**config.mk**
```make
export PLATFORM = asap7
export DESIGN_NAME = ctrl_muestreo_filtro
export DESIGN_NICKNAME = d
export VERILOG_FILES = /design/src/rtl/ctrl_muestreo_filtro.sv
export SDC_FILE = /design/constraint.sdc
export NUM_CORES = 1
export LEC_CHECK = 0
export BUFFER_PORTS_ARGS = -buffer_cell BUFx4_ASAP7_75t_R
export CORE_MARGIN = 1
export CORE_UTILIZATION = 50
export CORNER = TC
export CTS_CLUSTER_SIZE = 25
export DETAILED_ROUTE_END_ITERATION = 7
export GPL_TIMING_DRIVEN = 0
export PLACE_DENSITY = 0.79
export SLEW_MARGIN = 20
export SYNTH_ARGS = -nofsm -noshare
export SYNTH_HDL_FRONTEND = slang
export SYNTH_SLANG_ARGS = --single-unit
```
**constraint.sdc**
```tcl
# times in ps, capacitances in fF
create_clock -name clk -period 311 [get_ports clk]
set_input_delay 46.65 -clock clk [delete_from_list [all_inputs] [get_ports clk]]
set_output_delay 46.65 -clock clk [all_outputs]
set_load 5 [all_outputs]
```
**src/rtl/ctrl_muestreo_filtro.sv**
```systemverilog
// Sample-rate sequencer: tick generation, ADC capture, arithmetic-unit handshake, DAC latch.
// Define OFFSET_BIN_EN to remap y(k) from two's complement to offset binary at the DAC register.
module ctrl_muestreo_filtro #(
  parameter int unsigned DW      = 16,
  parameter int unsigned DIV     = 500,
  parameter int unsigned TIMEOUT = 16
) (
  input  logic          clk,
  input  logic          reset,
  input  logic          adc_valid,
  input  logic [DW-1:0] adc_dato,
  output logic          datolisto,
  output logic [DW-1:0] xk,
  input  logic          operacionlisto,
  input  logic [DW-1:0] yk,
  output logic [DW-1:0] dac_dato,
  output logic          dac_valid,
  input  logic          clr_err,
  output logic          overrun,
  output logic          timeout_err
);

  localparam int unsigned TickW = $clog2(DIV);
  localparam int unsigned ToW   = $clog2(TIMEOUT);
  localparam logic [TickW-1:0] TickLast = TickW'(DIV - 1);
  // Compared before the increment, so the CALCULO window spans TIMEOUT-1 cycles.
  localparam logic [ToW-1:0]   ToLast   = ToW'(TIMEOUT - 2);

  typedef enum logic [2:0] {
    StEspera  = 3'd0,
    StCaptura = 3'd1,
    StDisparo = 3'd2,
    StCalculo = 3'd3,
    StSalida  = 3'd4
  } state_e;

  state_e           state_q;
  logic [TickW-1:0] tick_q;
  logic [ToW-1:0]   to_cnt_q;
  logic             tick;
  logic             ov_set;
  logic             to_set;

  function automatic logic [DW-1:0] remap(input logic [DW-1:0] v);
`ifdef OFFSET_BIN_EN
    remap = {~v[DW-1], v[DW-2:0]};
`else
    remap = v;
`endif
  endfunction

  assign tick   = (tick_q == TickLast);
  assign ov_set = tick && (state_q != StEspera);
  assign to_set = (state_q == StCalculo) && !operacionlisto && (to_cnt_q == ToLast);

  always_ff @(posedge clk or negedge reset) begin
    if (!reset) begin
      tick_q <= '0;
    end else if (tick) begin
      tick_q <= '0;
    end else begin
      tick_q <= tick_q + 1'b1;
    end
  end

  always_ff @(posedge clk or negedge reset) begin
    if (!reset) begin
      state_q     <= StEspera;
      to_cnt_q    <= '0;
      xk          <= '0;
      dac_dato    <= '0;
      datolisto   <= 1'b0;
      dac_valid   <= 1'b0;
      overrun     <= 1'b0;
      timeout_err <= 1'b0;
    end else begin
      datolisto <= 1'b0;
      dac_valid <= 1'b0;

      // Sticky flags: a set condition overrides a simultaneous clear.
      if (ov_set) begin
        overrun <= 1'b1;
      end else if (clr_err) begin
        overrun <= 1'b0;
      end
      if (to_set) begin
        timeout_err <= 1'b1;
      end else if (clr_err) begin
        timeout_err <= 1'b0;
      end

      case (state_q)
        StEspera: begin
          if (tick) state_q <= StCaptura;
        end
        StCaptura: begin
          if (adc_valid) begin
            xk        <= adc_dato;
            datolisto <= 1'b1;
            state_q   <= StDisparo;
          end
        end
        StDisparo: begin
          to_cnt_q <= '0;
          state_q  <= StCalculo;
        end
        StCalculo: begin
          if (operacionlisto) begin
            dac_dato  <= remap(yk);
            dac_valid <= 1'b1;
            state_q   <= StSalida;
          end else if (to_cnt_q == ToLast) begin
            state_q <= StEspera;
          end else begin
            to_cnt_q <= to_cnt_q + 1'b1;
          end
        end
        StSalida: begin
          state_q <= StEspera;
        end
        default: begin
          state_q <= StEspera;
        end
      endcase
    end
  end

endmodule

```
**asap7_excerpts/config.mk**
```make
# Excerpt of asap7/config.mk
# A value set with ?= is a default, which the design's own settings replace.
export DONT_USE_CELLS          = *x1p*_ASAP7* *xp*_ASAP7*
export DONT_USE_CELLS          += SDF* ICG*
export PLACE_DENSITY ?= 0.60
export MIN_ROUTING_LAYER       ?= M2
export MIN_CLK_ROUTING_LAYER   ?= M4
export MAX_ROUTING_LAYER       ?= M7
```
**asap7_excerpts/tech.lef**
```lef
# Excerpt of asap7/lef/asap7_tech_1x_201209.lef
LAYER M1
  TYPE ROUTING ;
  DIRECTION VERTICAL ;
  PITCH 0.036 ;
  WIDTH 0.018 ;
END M1
LAYER M2
  TYPE ROUTING ;
  DIRECTION HORIZONTAL ;
  WIDTH 0.018 ;
  PITCH 0.045 0.036 ;
END M2
LAYER M3
  TYPE ROUTING ;
  DIRECTION VERTICAL ;
  PITCH 0.036 ;
  WIDTH 0.018 ;
END M3
LAYER M4
  TYPE ROUTING ;
  DIRECTION HORIZONTAL ;
  PITCH 0.048 ;
  WIDTH 0.024 ;
END M4
LAYER M5
  TYPE ROUTING ;
  DIRECTION VERTICAL ;
  PITCH 0.048 ;
  WIDTH 0.024 ;
END M5
LAYER M6
  TYPE ROUTING ;
  DIRECTION HORIZONTAL ;
  PITCH 0.064 ;
  WIDTH 0.032 ;
END M6
LAYER M7
  TYPE ROUTING ;
  DIRECTION VERTICAL ;
  PITCH 0.064 ;
  WIDTH 0.032 ;
  TYPE ROUTING ;
  DIRECTION VERTICAL ;
END M7
# Excerpt of asap7/lef/asap7sc7p5t_28_R_1x_220121a.lef
SITE asap7sc7p5t
  CLASS CORE ;
  SIZE 0.054 BY 0.270 ;
END asap7sc7p5t
```
**asap7_excerpts/setRC.tcl**
```tcl
# Excerpt of asap7/setRC.tcl
# kohm/um and fF/um, for estimates until the routed wires are extracted.
set_layer_rc -layer M2 -resistance 4.62311E-02 -capacitance 1.84542E-01
set_layer_rc -layer M3 -resistance 3.63251E-02 -capacitance 1.53955E-01
set_layer_rc -layer M4 -resistance 2.03083E-02 -capacitance 1.89434E-01
set_layer_rc -layer M5 -resistance 1.93005E-02 -capacitance 1.71593E-01
set_layer_rc -layer M6 -resistance 1.18619E-02 -capacitance 1.76146E-01
set_layer_rc -layer M7 -resistance 1.25311E-02 -capacitance 1.47030E-01
set_wire_rc -signal -resistance 3.23151E-02 -capacitance 1.73323E-01
set_wire_rc -clock -resistance 5.13971E-02 -capacitance 1.44549E-01
```
**asap7_excerpts/cells.lib**
```liberty
/* Parts of the Liberty data used for synthesis and timing (excerpt, values as in the source).
   Cells: for some kinds of gate, the type with the most instances after synthesis (run 1). It also
   covers part of the worst setup path after synthesis (run 1). Some of that path's arcs have their
   delay table, with only the index points near the path's slews and loads. Of an arc's conditions,
   only those that set its delay on the path are kept. The other tables are samples, cut to their
   first index points. Units and nominal conditions, the same in each file, are given once. Other
   cells, attributes and tables are omitted. */
/* asap7/lib/NLDM/asap7sc7p5t_AO_RVT_TT_nldm_211120.lib.gz */
library (asap7sc7p5t_AO_RVT_TT_nldm_211120) {
  delay_model : table_lookup;
  capacitive_load_unit (1,ff);
  leakage_power_unit : "1pW";
  time_unit : "1ps";
  voltage_unit : "1V";
  nom_temperature : 25;
  nom_voltage : 0.7;
  operating_conditions (PVT_0P7V_25C) {
    process : 1;
    temperature : 25;
    voltage : 0.7;
  }
  cell (AO21x1_ASAP7_75t_R) {
    area : 0.08748;
    leakage_power () {
      value : 121.333;
    }
    pin (Y) {
      direction : output;
      function : "(A1 * A2) + (B)";
      max_capacitance : 46.08;
    }
    pin (A1) {
      direction : input;
      capacitance : 0.556025;
    }
    pin (A2) {
      direction : input;
      capacitance : 0.57002;
    }
    pin (B) {
      direction : input;
      capacitance : 0.570737;
    }
  }
}
/* asap7/lib/NLDM/asap7sc7p5t_INVBUF_RVT_TT_nldm_220122.lib.gz */
library (asap7sc7p5t_INVBUF_RVT_TT_nldm_211120) {
  cell (INVx1_ASAP7_75t_R) {
    area : 0.04374;
    leakage_power () {
      value : 51.1588;
    }
    pin (Y) {
      direction : output;
      function : "!A";
      max_capacitance : 46.08;
    }
    pin (A) {
      direction : input;
      capacitance : 0.619928;
    }
  }
}
/* asap7/lib/NLDM/asap7sc7p5t_SEQ_RVT_TT_nldm_220123.lib */
library (asap7sc7p5t_SEQ_RVT_TT_nldm_220123) {
  lu_table_template (delay_template_7x7) {
    variable_1 : input_net_transition;
    variable_2 : total_output_net_capacitance;
  }
  power_lut_template (passive_power_template_7x1) {
    variable_1 : input_transition_time;
  }
  cell (DFFASRHQNx1_ASAP7_75t_R) {
    area : 0.37908;
    leakage_power () {
      value : 288.555;
    }
    pin (QN) {
      direction : output;
      function : "IQN";
      max_capacitance : 46.08;
      timing () {
        related_pin : "CLK";
        timing_sense : non_unate;
        timing_type : rising_edge;
        cell_fall (delay_template_7x7) {
          index_1 ("5, 10");
          index_2 ("2.88, 5.76, 11.52");
          values ( \
            "67.2161, 80.6453, 102.26", \
            "68.9454, 82.3745, 103.994" \
          );
        }
      }
    }
    pin (CLK) {
      direction : input;
      capacitance : 0.462899;
      internal_power () {
        when : "(!D * !RESETN * !SETN * !QN)";
        rise_power (passive_power_template_7x1) {
          index_1 ("5, 10, 20");
          values ( \
            "0.267014, 0.264108, 0.259228" \
          );
        }
      }
    }
    pin (D) {
      direction : input;
      capacitance : 0.561679;
    }
    pin (RESETN) {
      direction : input;
      capacitance : 0.73979;
    }
    pin (SETN) {
      direction : input;
      capacitance : 1.07945;
    }
    ff (IQN,IQNN) {
      clear : "!SETN";
      clocked_on : "CLK";
      next_state : "!D";
      preset : "!RESETN";
    }
  }
}
/* asap7/lib/NLDM/asap7sc7p5t_SIMPLE_RVT_TT_nldm_211120.lib.gz */
library (asap7sc7p5t_SIMPLE_RVT_TT_nldm_211120) {
  lu_table_template (delay_template_7x7_x1) {
    variable_1 : input_net_transition;
    variable_2 : total_output_net_capacitance;
  }
  cell (AND2x2_ASAP7_75t_R) {
    area : 0.08748;
    leakage_power () {
      value : 149.786;
    }
    pin (Y) {
      direction : output;
      function : "(A * B)";
      max_capacitance : 92.16;
      timing () {
        related_pin : "B";
        timing_sense : positive_unate;
        timing_type : combinational;
        cell_rise (delay_template_7x7_x1) {
          index_1 ("5, 10");
          index_2 ("1.44, 2.88");
          values ( \
            "19.3874, 22.9997", \
            "21.042, 24.6474" \
          );
        }
      }
    }
    pin (A) {
      direction : input;
      capacitance : 0.483326;
    }
    pin (B) {
      direction : input;
      capacitance : 0.526322;
    }
  }
  cell (NOR2x1_ASAP7_75t_R) {
    area : 0.08748;
    leakage_power () {
      value : 82.0628;
    }
    pin (Y) {
      direction : output;
      function : "(!A * !B)";
      max_capacitance : 46.08;
    }
    pin (A) {
      direction : input;
      capacitance : 1.00136;
    }
    pin (B) {
      direction : input;
      capacitance : 1.01718;
    }
  }
  cell (OR4x1_ASAP7_75t_R) {
    area : 0.10206;
    pin (Y) {
      direction : output;
      function : "(A) + (B) + (C) + (D)";
      max_capacitance : 46.08;
      timing () {
        related_pin : "D";
        timing_sense : positive_unate;
        timing_type : combinational;
        cell_fall (delay_template_7x7_x1) {
          index_1 ("40, 80");
          index_2 ("2.88, 5.76");
          values ( \
            "53.5922, 64.6341", \
            "58.8766, 70.0989" \
          );
        }
      }
    }
    pin (A) {
      direction : input;
      capacitance : 0.596175;
    }
    pin (B) {
      direction : input;
      capacitance : 0.551855;
    }
    pin (C) {
      direction : input;
      capacitance : 0.547777;
    }
    pin (D) {
      direction : input;
      capacitance : 0.567232;
    }
  }
  cell (OR5x1_ASAP7_75t_R) {
    area : 0.11664;
    pin (Y) {
      direction : output;
      function : "(A) + (B) + (C) + (D) + (E)";
      max_capacitance : 46.08;
      timing () {
        related_pin : "E";
        timing_sense : positive_unate;
        timing_type : combinational;
        cell_fall (delay_template_7x7_x1) {
          index_1 ("10, 20, 40");
          index_2 ("1.44, 2.88");
          values ( \
            "51.051, 58.3369", \
            "52.9409, 60.2208", \
            "56.1852, 63.4548" \
          );
        }
      }
    }
    pin (A) {
      direction : input;
      capacitance : 0.516661;
    }
    pin (B) {
      direction : input;
      capacitance : 0.469667;
    }
    pin (C) {
      direction : input;
      capacitance : 0.468006;
    }
    pin (D) {
      direction : input;
      capacitance : 0.468636;
    }
    pin (E) {
      direction : input;
      capacitance : 0.505944;
    }
  }
  cell (XOR2x2_ASAP7_75t_R) {
    area : 0.16038;
    pin (Y) {
      direction : output;
      function : "(A * !B) + (!A * B)";
      max_capacitance : 92.16;
      timing () {
        related_pin : "B";
        timing_sense : negative_unate;
        timing_type : combinational;
        when : "A";
        cell_rise (delay_template_7x7_x1) {
          index_1 ("10, 20, 40, 80");
          index_2 ("1.44, 2.88");
          values ( \
            "34.2749, 38.0655", \
            "37.7394, 41.5295", \
            "43.6157, 47.4716", \
            "52.0016, 55.7896" \
          );
        }
      }
    }
    pin (A) {
      direction : input;
      capacitance : 0.920837;
    }
    pin (B) {
      direction : input;
      capacitance : 0.972031;
    }
  }
}
```
=== Word-level counts from Yosys, hierarchy flattened ===
Index checks and enable logic that the tools add are counted.

* Add/subtract/negate cells: 2
* Eq/ne operators: 10
* Muxes and demuxes: 16
* Reduce and logical (&&, ||, !) cells: 13

{| class="wikitable"
|+ Operators with widths
! kind !! count
|-
| $mux 3 || 4
|-
| $pmux 3 s4 || 1
|-
| $add 9x1->9 const B || 1
|-
| $eq 9x9->1 const B || 1
|-
| $mux 9 || 1
|-
| $mux 4 || 2
|-
| $ne 2x2->1 const B || 4
|-
| $pmux 4 s2 || 1
|-
| $mux 1 || 7
|-
| $eq 3x2->1 const B || 2
|-
| $reduce_and 3->1 || 2
|-
| $reduce_bool 2->1 || 3
|-
| $add 4x1->4 const B || 1
|-
| $eq 4x4->1 const B || 1
|-
| $reduce_and 2->1 || 2
|-
| $eq 3x1->1 const B || 1
|-
| $logic_and 1x1->1 || 3
|-
| $logic_not 3->1 || 1
|-
| $ne 3x2->1 const B || 1
|-
| $reduce_bool 3->1 || 1
|-
| $logic_not 1->1 || 1
|}

* Flip-flop bits (word level): 52
* Input bits: 37

=== Depth between registers and ports, before layout ===
Gate-level depths: netlist (run 1).

* Depth after elaboration: 4
* Gate-level depth with buffers: 6
* Mapped depth without buffers: 4

=== Least setup slack after synthesis (run 1) ===
Ideal clock, no wire load.

* Path type: flip-flop to flip-flop
* From: register tick_q[0]
* To: register tick_q[8]
* Setup time: 18.8 ps
* Data arrival time: 243.5 ps
* Data required time: 292.2 ps
* Path slack: 48.7 ps
* Cell stages (with the launch flop): 5
* Buffers on the path: 0
* Period minus slack after synthesis: 262.3 ps
* Cells stage by stage: DFFASRHQNx1 -> OR4x1 -> OR5x1 -> XOR2x2 -> AND2x2

* Cells in the longest elaborated chain, start to end: 2

{| class="wikitable"
|+ RTL lines
! what !! RTL line !! source
|-
| start: declaration || 38 || <nowiki>logic [TickW-1:0] tick_q;</nowiki>
|-
| start signal: assignment || 62 || <nowiki>tick_q <= tick_q + 1'b1;</nowiki>
|-
| $add 9x1->9 / $eq 9x9->1 (equally long branches) || 62, 52 ||
|-
| $mux 9 (*) || 59 || <nowiki>end else if (tick) begin</nowiki>
|}

Every way passes the cells marked *; elsewhere a longest branch is shown, timed or not.
A chain may end at the register's enable or synchronous reset.

=== Worst setup path in the final report (run 1) ===
Same ends and word-level chain as after synthesis.

=== Cells and area after synthesis (run 1), for the excerpt's cell types ===
{| class="wikitable"
|+ Instances and area
! cell !! count !! total area (um^2)
|-
| DFFASRHQNx1 || 52 || 19.712
|-
| INVx1 || 47 || 2.056
|-
| AO21x1 || 32 || 2.799
|-
| NOR2x1 || 17 || 1.487
|-
| AND2x2 || 16 || 1.400
|-
| XOR2x2 || 4 || 0.642
|-
| OR4x1 || 4 || 0.408
|-
| OR5x1 || 2 || 0.233
|-
| other types (17) || 50 || 4.986
|-
| all cells || 224 || 33.724
|}

=== Cell delays on the worst setup path before layout (run 1) ===
Ideal clock, no wire load.

* Path type: flip-flop to flip-flop
* Clock arrival at the launching flip-flop: 0.0 ps

{| class="wikitable"
|+ Arcs
! cell !! pins !! edges !! slew at the input (ps) !! fanout !! load capacitance (fF) !! cell delay (ps)
|-
| DFFASRHQNx1 || CLK->QN || rise->fall || 0.0 || 6 || 4.15 || 71.4
|-
| OR4x1 || D->Y || fall->fall || 46.2 || 6 || 4.56 || 60.9
|-
| OR5x1 || E->Y || fall->fall || 39.7 || 2 || 1.55 || 56.7
|-
| XOR2x2 || B->Y || fall->rise || 22.5 || 1 || 0.53 || 36.1
|-
| AND2x2 || B->Y || rise->rise || 8.9 || 1 || 0.56 || 18.5
|}

* Data arrival time: 243.5 ps
* Data required time: 292.2 ps
* Path slack: 48.7 ps

==> results.cfg, run 1 <==
[status]
status = completed

[floorplan]
io_pins = 73
die-area_sq_um = 104.3
die_h_um = 10.21
rows = 30
core-area_sq_um = 66.05
start_util_pct = 51.06
dieWidth_um = 10.21

[timing]
setup_violations = 0
whs_ps = 5.172
max_slew_margin_pct = 62.26
min_period_ps = 282.8
rsz0062_at_grt = false
period_share_pct = 90.93
drv_slew = 0
hold_viol_final = 0
fmax_mhz = 3536
fin_tns_setup_ps = 0
skew_ps = 5.291
worst_slew_pin_slew_ps = 120.8

[placement]
hpwl_um = 462.4
gp_congestion = 0.5235
io_buffers = 72
placed_area_sq_um = 45.05

[clock_network]
htree_levels = 2
cts_tree = built
clk_path_buf_depth = 2
root_buffer = BUFx2
numClockSinks = 52
cts_setup_buffers = 0
clkTransAtPathRegs_ps = 44
clk_latency_ps = 57
cts_made_buffers = 5

[cells_and_area]
post-route-util_pct = 69.32
most-common-layout-cells = BUFx4, DFFASRHQNx1, TIEHIx1
multi_input_area_sq_um = 11.34
regArea_sq_um = 19.71
design_area_sq_um = 45.78
layout.nets = 392
diodes = 0
layout_commonest_cell = BUFx4
drive_gt1_share_pct = 33.80
syn2layout_area_growth_pct = 35.75
n_fill_cell = 349

[synth]
yosysTopAreaCellShare_pct = 58.45
synth_area_leaders = DFFASRHQNx1, AO21x1, INVx1, NOR2x1, AND2x2
ys_seq_elements = 52
yosysWarnings = 1
synth_area_sq_um = 33.72
synth-seq-area-share_pct = 58.45
avgSynthCellArea_sq_um = 0.1506
yosys.area.top_type = DFFASRHQNx1
synthCells = 224
ys_types = 25

[worst_setup_path]
crit_slowest_cell = DFFASRHQNx1
crit_chain = OR4x1, OR5x1, XOR2x2, AND2x2
cpLargestDelayFamily = simple AND/OR/NAND/NOR gates
crit_path_start_kind = flop
r2r_start = tick_q[0]$_DFF_PN0_
cp.arrival_ps = 325
cp_max_fo = 6
required_ps = 354
crit_type = reg2reg
crit_start = tick_q[0]$_DFF_PN0_
path_buf_inv = 0
critPathCaptureType = flop
critPathMaxStageDelay_ps = 88

[global_route]
grt_overflow = 0
grt_usage_pct = 7.455
grt_max_degree = 53
grt_first_pass_wirelength_um = 992
grt_pass1_vias = 2241

[route]
drtIter0Drc = 48
wl_per_cell_um = 1.439
wl_m2_um = 207
wirelength_um = 597
wl_m3_um = 268
remaining_drc_errors = 0
ant_nets = 0
wl_m4_um = 90
vias = 2339
first_pass_iters = 4
vias_per_cell = 5.636

[job]
cap_viol_max_count = 0

[power]
leakage_nw = 31.90
vdd_ir_drop_max_uv = 3578
p_per_area_mw_per_mm2 = 18900
power_mw = 0.8654

[hold_path]
min_path_type = in2async
[worst paths after layout]
path                                            end  slack [ps]  cells after the start
setup / recovery                tick_q[8]$_DFF_PN0_          28                      4
hold / removal              dac_dato[1]$_DFFE_PN0P_           5                      1
setup reg to reg                tick_q[8]$_DFF_PN0_          28                      4
hold reg to reg                 overrun$_DFFE_PN0P_          55                      1
max in group asynchronous         xk[3]$_DFFE_PN0P_         273                      1
min in group clk           dac_dato[11]$_DFFE_PN0P_           7                      2
[stage by stage]
stage	worst slack, ps	instances
6_report	28.21	415
5_1_grt	20.77	415
4_1_cts	26.82	415
3_5_place_dp	36.31	407
3_3_place_gp	39.91	407
2_1_floorplan	48.71	275
[kinds of logic after synthesis]
group           after synthesis  synth area share, %
simple gates                 61                16.39
buf+inv                      54                7.782
compound gates               52                15.35
flops                        52                58.45
xor+xnor                      4                1.902
other cells                   1               0.1297
[worst reg2reg max path: cells and delay by family, from the launching register on]
family | cells | stage delay [ps]
and+or+nand+nor | 3 | 143
DFF | 1 | 88
xor gates and xnor gates | 1 | 37
[routing by layer]
metal | up-vias | track usage [%] | part of all wire [%]
M7 | - | 0 | 0
M6 | 0 | 0 | 0
M5 | 0 | 2.669 | 5.0
M4 | 33 | 4.487 | 15
M3 | 167 | 13.68 | 45
M2 | 1223 | 16.24 | 35
M1 | 916 | - | -
[flip-flops by register name (all words and copies together), names as in the netlist]
name	count
tick_q	9
to_cnt_q	4
dac_valid	1
xk	16
state_q	3
dac_dato	16
datolisto	1
timeout_err	1
overrun	1
[cell type report]
class / count / share of cell area (%)
Sequential cell: 52 / 43.06
Inverter: 48 / 4.650
Tie cell: 52 / 4.968
Buffer: 6 / 1.083
Multi-Input combinational cell: 117 / 24.78
Clock inverter: 1 / 0.1911
Timing Repair Buffer: 73 / 16.21
Tap cell: 60 / 3.822
Clock buffer: 6 / 1.242
[timing repair]
action,in CTS,in global routing
hold buffers,1,0
endpoints found under the hold margin,2,0
endpoints found under the setup margin,0,0
gates resized for setup,0,0
[report_power, final]
group	switching (mW)	total (mW)	internal [mW]	leakage, nW
Combinational	0.239	0.458	0.219	22.5
Sequential	0.0459	0.316	0.270	8.61
Clock	0.0601	0.0917	0.0316	0.750
[cell usage after synthesis (all sizes together)]
master / instances
DFFASRHQN: 52
INV: 48
AO21: 32
NOR2: 17
AND2: 16
OR3: 7
BUF: 6
AND3: 5
NAND2: 5
OA21: 5
OAI21: 5
OR4: 5
XOR2: 4
AOI21: 3
OA211: 3
OAI22: 3
AND4: 2
OR2: 2
OR5: 2
OA22: 1
TIEHI: 1
Power figures use the tool's default switching activity.
==> run 2, diff against run 1 <==
Settings changed: REMOVE_ABC_BUFFERS from default to 1.
Clock period 311 ps to 270 ps, I/O delays scaled along.
==> results.cfg, run 2 (synthesis gave the netlist of run 1 again) <==
[route]
ant_nets = 0
remaining_drc_errors = 0
wirelength_um = 627
drtIter0Drc = 28
vias_per_cell = 5.601
wl_per_cell_um = 1.496
vias = 2347
first_pass_iters = 3

[timing]
setup_violations = 0
rsz0062_at_grt = false
fmax_mhz = 3824
worst_slew_pin_slew_ps = 141.1
period_share_pct = 96.87
skew_ps = 5.608
max_slew_margin_pct = 55.91
min_period_ps = 261.5
fin_ws_ps = 8.462
hold_viol_final = 0
drv_slew = 0

[placement]
hpwl_um = 463.4
gp_congestion = 0.5198
dpl_worst_slack_ps = -10.28
placed_area_sq_um = 44.85
io_buffers = 72

[clock_network]
root_buffer = BUFx2
clk_path_buf_depth = 2
cts_tree = built
cts_made_buffers = 5
numClockSinks = 52
htree_levels = 2
clk_latency_ps = 56
clkTransAtPathRegs_ps = 43

[floorplan]
rows = 30
core-area_sq_um = 66.05
die-area_sq_um = 104.3
die_h_um = 10.21
start_util_pct = 51.06
dieWidth_um = 10.21
io_pins = 73

[cells_and_area]
top_regs = dac_dato: 16 flops, xk: 16 flops, tick_q: 9 flops
regArea_sq_um = 19.71
most-common-layout-cells = BUFx4, DFFASRHQNx1, TIEHIx1
layout_commonest_cell = BUFx4
diodes = 0
design_area_sq_um = 46.28
multi_input_area_sq_um = 11.36
drive_gt1_share_pct = 35.10
n_fill_cell = 355
syn2layout_area_growth_pct = 37.22
layout.nets = 396

[power]
leakage_nw = 33.07
vdd_ir_drop_max_uv = 4258
p_per_area_mw_per_mm2 = 21580

[global_route]
grt_overflow = 0
grt_usage_pct = 7.621
grt_pass1_vias = 2224
grt_first_pass_wirelength_um = 1010
grt_max_degree = 53

[job]
cap_viol_max_count = 0

[worst_setup_path]
crit_type = reg2reg
critPathCaptureType = flop
required_ps = 312
crit_path_start_kind = flop
cp_max_fo = 6
ff2ff_setup_slack_ps = 8
cp.arrival_ps = 303

[status]
status = completed

[hold_path]
min_path_type = in2reg
## run 2: cell types whose count changed in the layout (fill, tap and decap cells not counted)
cell,delta
AND4x1,-1
AND4x2,+1
BUFx2,+1
BUFx3,+2
BUFx6f,+2
INVx1,-1
INVx2,+1
INVx3,-1
## run 2: metrics by stage
stage / TNS, ps / util, % / hold slack [ps] / total power, mW / std cells
CTS: 0 / 69.54 / 0.2733 / 1.002 / 415
finish: 0 / 70.07 / 3.233 / 0.9987 / 419
floorplan: -667.5 / - / 19.34 / 0.7254 / 269
global route: 0 / 70.07 / 0.1140 / 1.032 / 419
global placement: -1152 / 67.46 / 56.34 / 0.8872 / 401
detailed placement: -106.4 / 67.90 / 56.91 / 0.8994 / 403
## run 2: final timing paths
check | depth (start not counted) | from | endpoint
max | 4 | tick_q[3]$_DFF_PN0_ | tick_q[8]$_DFF_PN0_
min | 2 | yk[2] | dac_dato[2]$_DFFE_PN0P_
max reg2reg | 4 | tick_q[3]$_DFF_PN0_ | tick_q[8]$_DFF_PN0_
min reg2reg | 1 | overrun$_DFFE_PN0P_ | overrun$_DFFE_PN0P_
max in group asynchronous | 2 | reset | timeout_err$_DFFE_PN0P_
min in group asynchronous | 2 | reset | xk[3]$_DFFE_PN0P_
## run 2: report_power, final
part           total (mW)  switching, mW  internal [mW]  leakage, nW
Clock               0.105         0.0665         0.0382        0.716
Sequential          0.363         0.0519          0.311         8.61
Combinational       0.531          0.278          0.253         23.7
Total               0.999          0.396          0.603         33.1
## run 2: final cells by class
cell class                      instances  area share, %
Sequential cell                        52          42.60
Multi-Input combinational cell        117          24.54
Timing Repair Buffer                   83          18.12
Tie cell                               52          4.915
Inverter                               48          4.663
Tap cell                               60          3.781
Clock buffer                            7          1.386
## run 2: critical path, cell delays in order, from the launching register on
cell and delay, ps:
DFFASRHQNx1 75, OR4x1 59, OR5x1 58, XOR2x2 37
AND2x2 19
## run 2: what timing repair did
action	CTS	global route
hold buffers	1	2
pin swaps	0	1
gates resized for setup	1	2
endpoints found under the setup margin	27	13
endpoints found under the hold margin	2	8
setup buffers	4	2
## run 2: routing by layer
metal  part of all wire [%]  vias up  wire (um)  track usage (%)
M1                        -      924          -                -
M2                       31     1233        197            15.96
M3                       49      143        305            15.22
M4                       13       45         79            3.606
M5                      6.9        2         43            2.752
M6                        0        0          0                0
M7                        0        -          0                0
==> run 3, diff against run 2 <==
Settings changed: BUFFER_PORTS_ARGS -buffer_cell BUFx4_ASAP7_75t_R to -buffer_cell BUFx2_ASAP7_75t_R, PLACE_DENSITY 0.79 to default, PLACE_DENSITY_LB_ADDON from default to 0.15, TNS_END_PERCENT from default to 10.
==> results.cfg, run 3 (synthesis gave the netlist of run 1 again) <==
[status]
status = completed

[timing]
worst_slew_pin_slew_ps = 223.2
fmax_mhz = 3813
fin_tns_setup_ps = 0
period_share_pct = 97.13
hold_viol_final = 0
setup_violations = 0
skew_ps = 6.191
rsz0062_at_grt = false
min_period_ps = 262.3
max_slew_margin_pct = 30.24
drv_slew = 0

[route]
wl_per_cell_um = 1.384
vias_per_cell = 5.600
first_pass_iters = 4
drtIter0Drc = 44
vias = 2509
remaining_drc_errors = 0
wirelength_um = 620
ant_nets = 0

[cells_and_area]
layout.cells.non_filler = 448
diodes = 0
top_regs = dac_dato: 16 flops, xk: 16 flops, tick_q: 9 flops
layout_commonest_cell = BUFx2
post-route-util_pct = 70.20
layout.nets = 425
design_area_sq_um = 46.36
most-common-layout-cells = BUFx2, DFFASRHQNx1, TIEHIx1
syn2layout_area_growth_pct = 37.48
drive_gt1_share_pct = 39.95

[clock_network]
cts_made_buffers = 5
clk_latency_ps = 57
clk_path_buf_depth = 2
clkTransAtPathRegs_ps = 44
cts_tree = built
htree_levels = 2
root_buffer = BUFx2
numClockSinks = 52

[floorplan]
dieWidth_um = 10.21
start_util_pct = 51.06
core-area_sq_um = 66.05
io_pins = 73
die-area_sq_um = 104.3
rows = 30
die_h_um = 10.21

[job]
cap_viol_max_count = 0

[power]
power_mw = 0.9583
p_sw_share_pct = 41.37
intPower_mw = 0.5619
vdd_ir_drop_max_uv = 4022
comb_power_share_pct = 51.2
leakage_nw = 31.34
seqPwrFrac_pct = 37.9
p_per_area_mw_per_mm2 = 20670
power.switching_mw = 0.3965
p_clk_share_pct = 10.9

[worst_setup_path]
required_ps = 311
critPathCaptureType = flop
cp_max_fo = 6
crit_path_start_kind = flop
cp.arrival_ps = 303
crit_type = reg2reg

[global_route]
grt_pass1_vias = 2450
grt_usage_pct = 7.729
grt_first_pass_wirelength_um = 1026
grt_overflow = 0
grt_max_degree = 53

[hold_path]
min_path_type = in2reg

[placement]
hpwl_um = 440.5
gp_congestion = 0.5341
placed_cells = 404
io_buffers = 72
placed_area_sq_um = 42.89
==> run 3: worst max-delay path, stage by stage, from the launching register on <==
cell and delay [ps]:
DFFASRHQNx1 73, OR4x2 58, OR5x1 57, XOR2x2 37, AND2x2 19
==> run 3: power by group through the flow <==
stage               Sequential, mW  Clock, mW  Combinational [mW]
finish                       0.363      0.105               0.491
global route                 0.368      0.111               0.515
CTS                          0.363      0.106               0.493
detailed placement           0.372          0               0.481
global placement             0.370          0               0.469
floorplan                    0.366          0               0.360
==> run 3: per-layer routing <==
metal	track usage (%)	share of wire (%)	wire length, um	up-vias
M1	-	-	-	982
M4	3.846	12	77	43
M5	3.128	6.5	40	0
M2	15.29	32	197	1319
M3	15.74	49	305	165
M7	0	0	0	-
M6	0	0	0	0
==> run 3: final cells by class <==
class,count,area [sq um]
flip-flops and latches,52,19.71
tie cells,52,2.274
well taps,60,1.750
clock buffers,7,0.6415
multi-input cells,117,11.36
repair buffers,112,8.471
inverters,48,2.158
fillers,354,19.68
==> run 3: worst paths after layout <==
path	slack (ps)	start	to	depth (start not counted)
hold / removal	6	adc_dato[9]	xk[9]$_DFFE_PN0P_	4
min in group asynchronous	18	reset	xk[1]$_DFFE_PN0P_	1
max in group asynchronous	201	reset	timeout_err$_DFFE_PN0P_	1
setup / recovery	8	tick_q[3]$_DFF_PN0_	tick_q[8]$_DFF_PN0_	4
setup reg to reg	8	tick_q[3]$_DFF_PN0_	tick_q[8]$_DFF_PN0_	4
hold reg to reg	54	overrun$_DFFE_PN0P_	overrun$_DFFE_PN0P_	1
==> run 3: what timing repair did <==
item / in CTS / in global routing
hold endpoints to repair: 31 / 0
setup endpoints to repair: 16 / 10
setup buffers: 4 / 2
hold buffers: 31 / 0
pin swaps: 0 / 1
resized for setup: 1 / 2
==> run 3: per-stage QoR <==
step	hold slack (ps)	setup slack [ps]
2_1_floorplan	19.34	-48.57
4_1_cts	5.993	1.344
3_5_place_dp	55.77	-3.042
6_report	5.731	7.745
3_3_place_gp	55.36	-81.72
5_1_grt	4.653	1.571
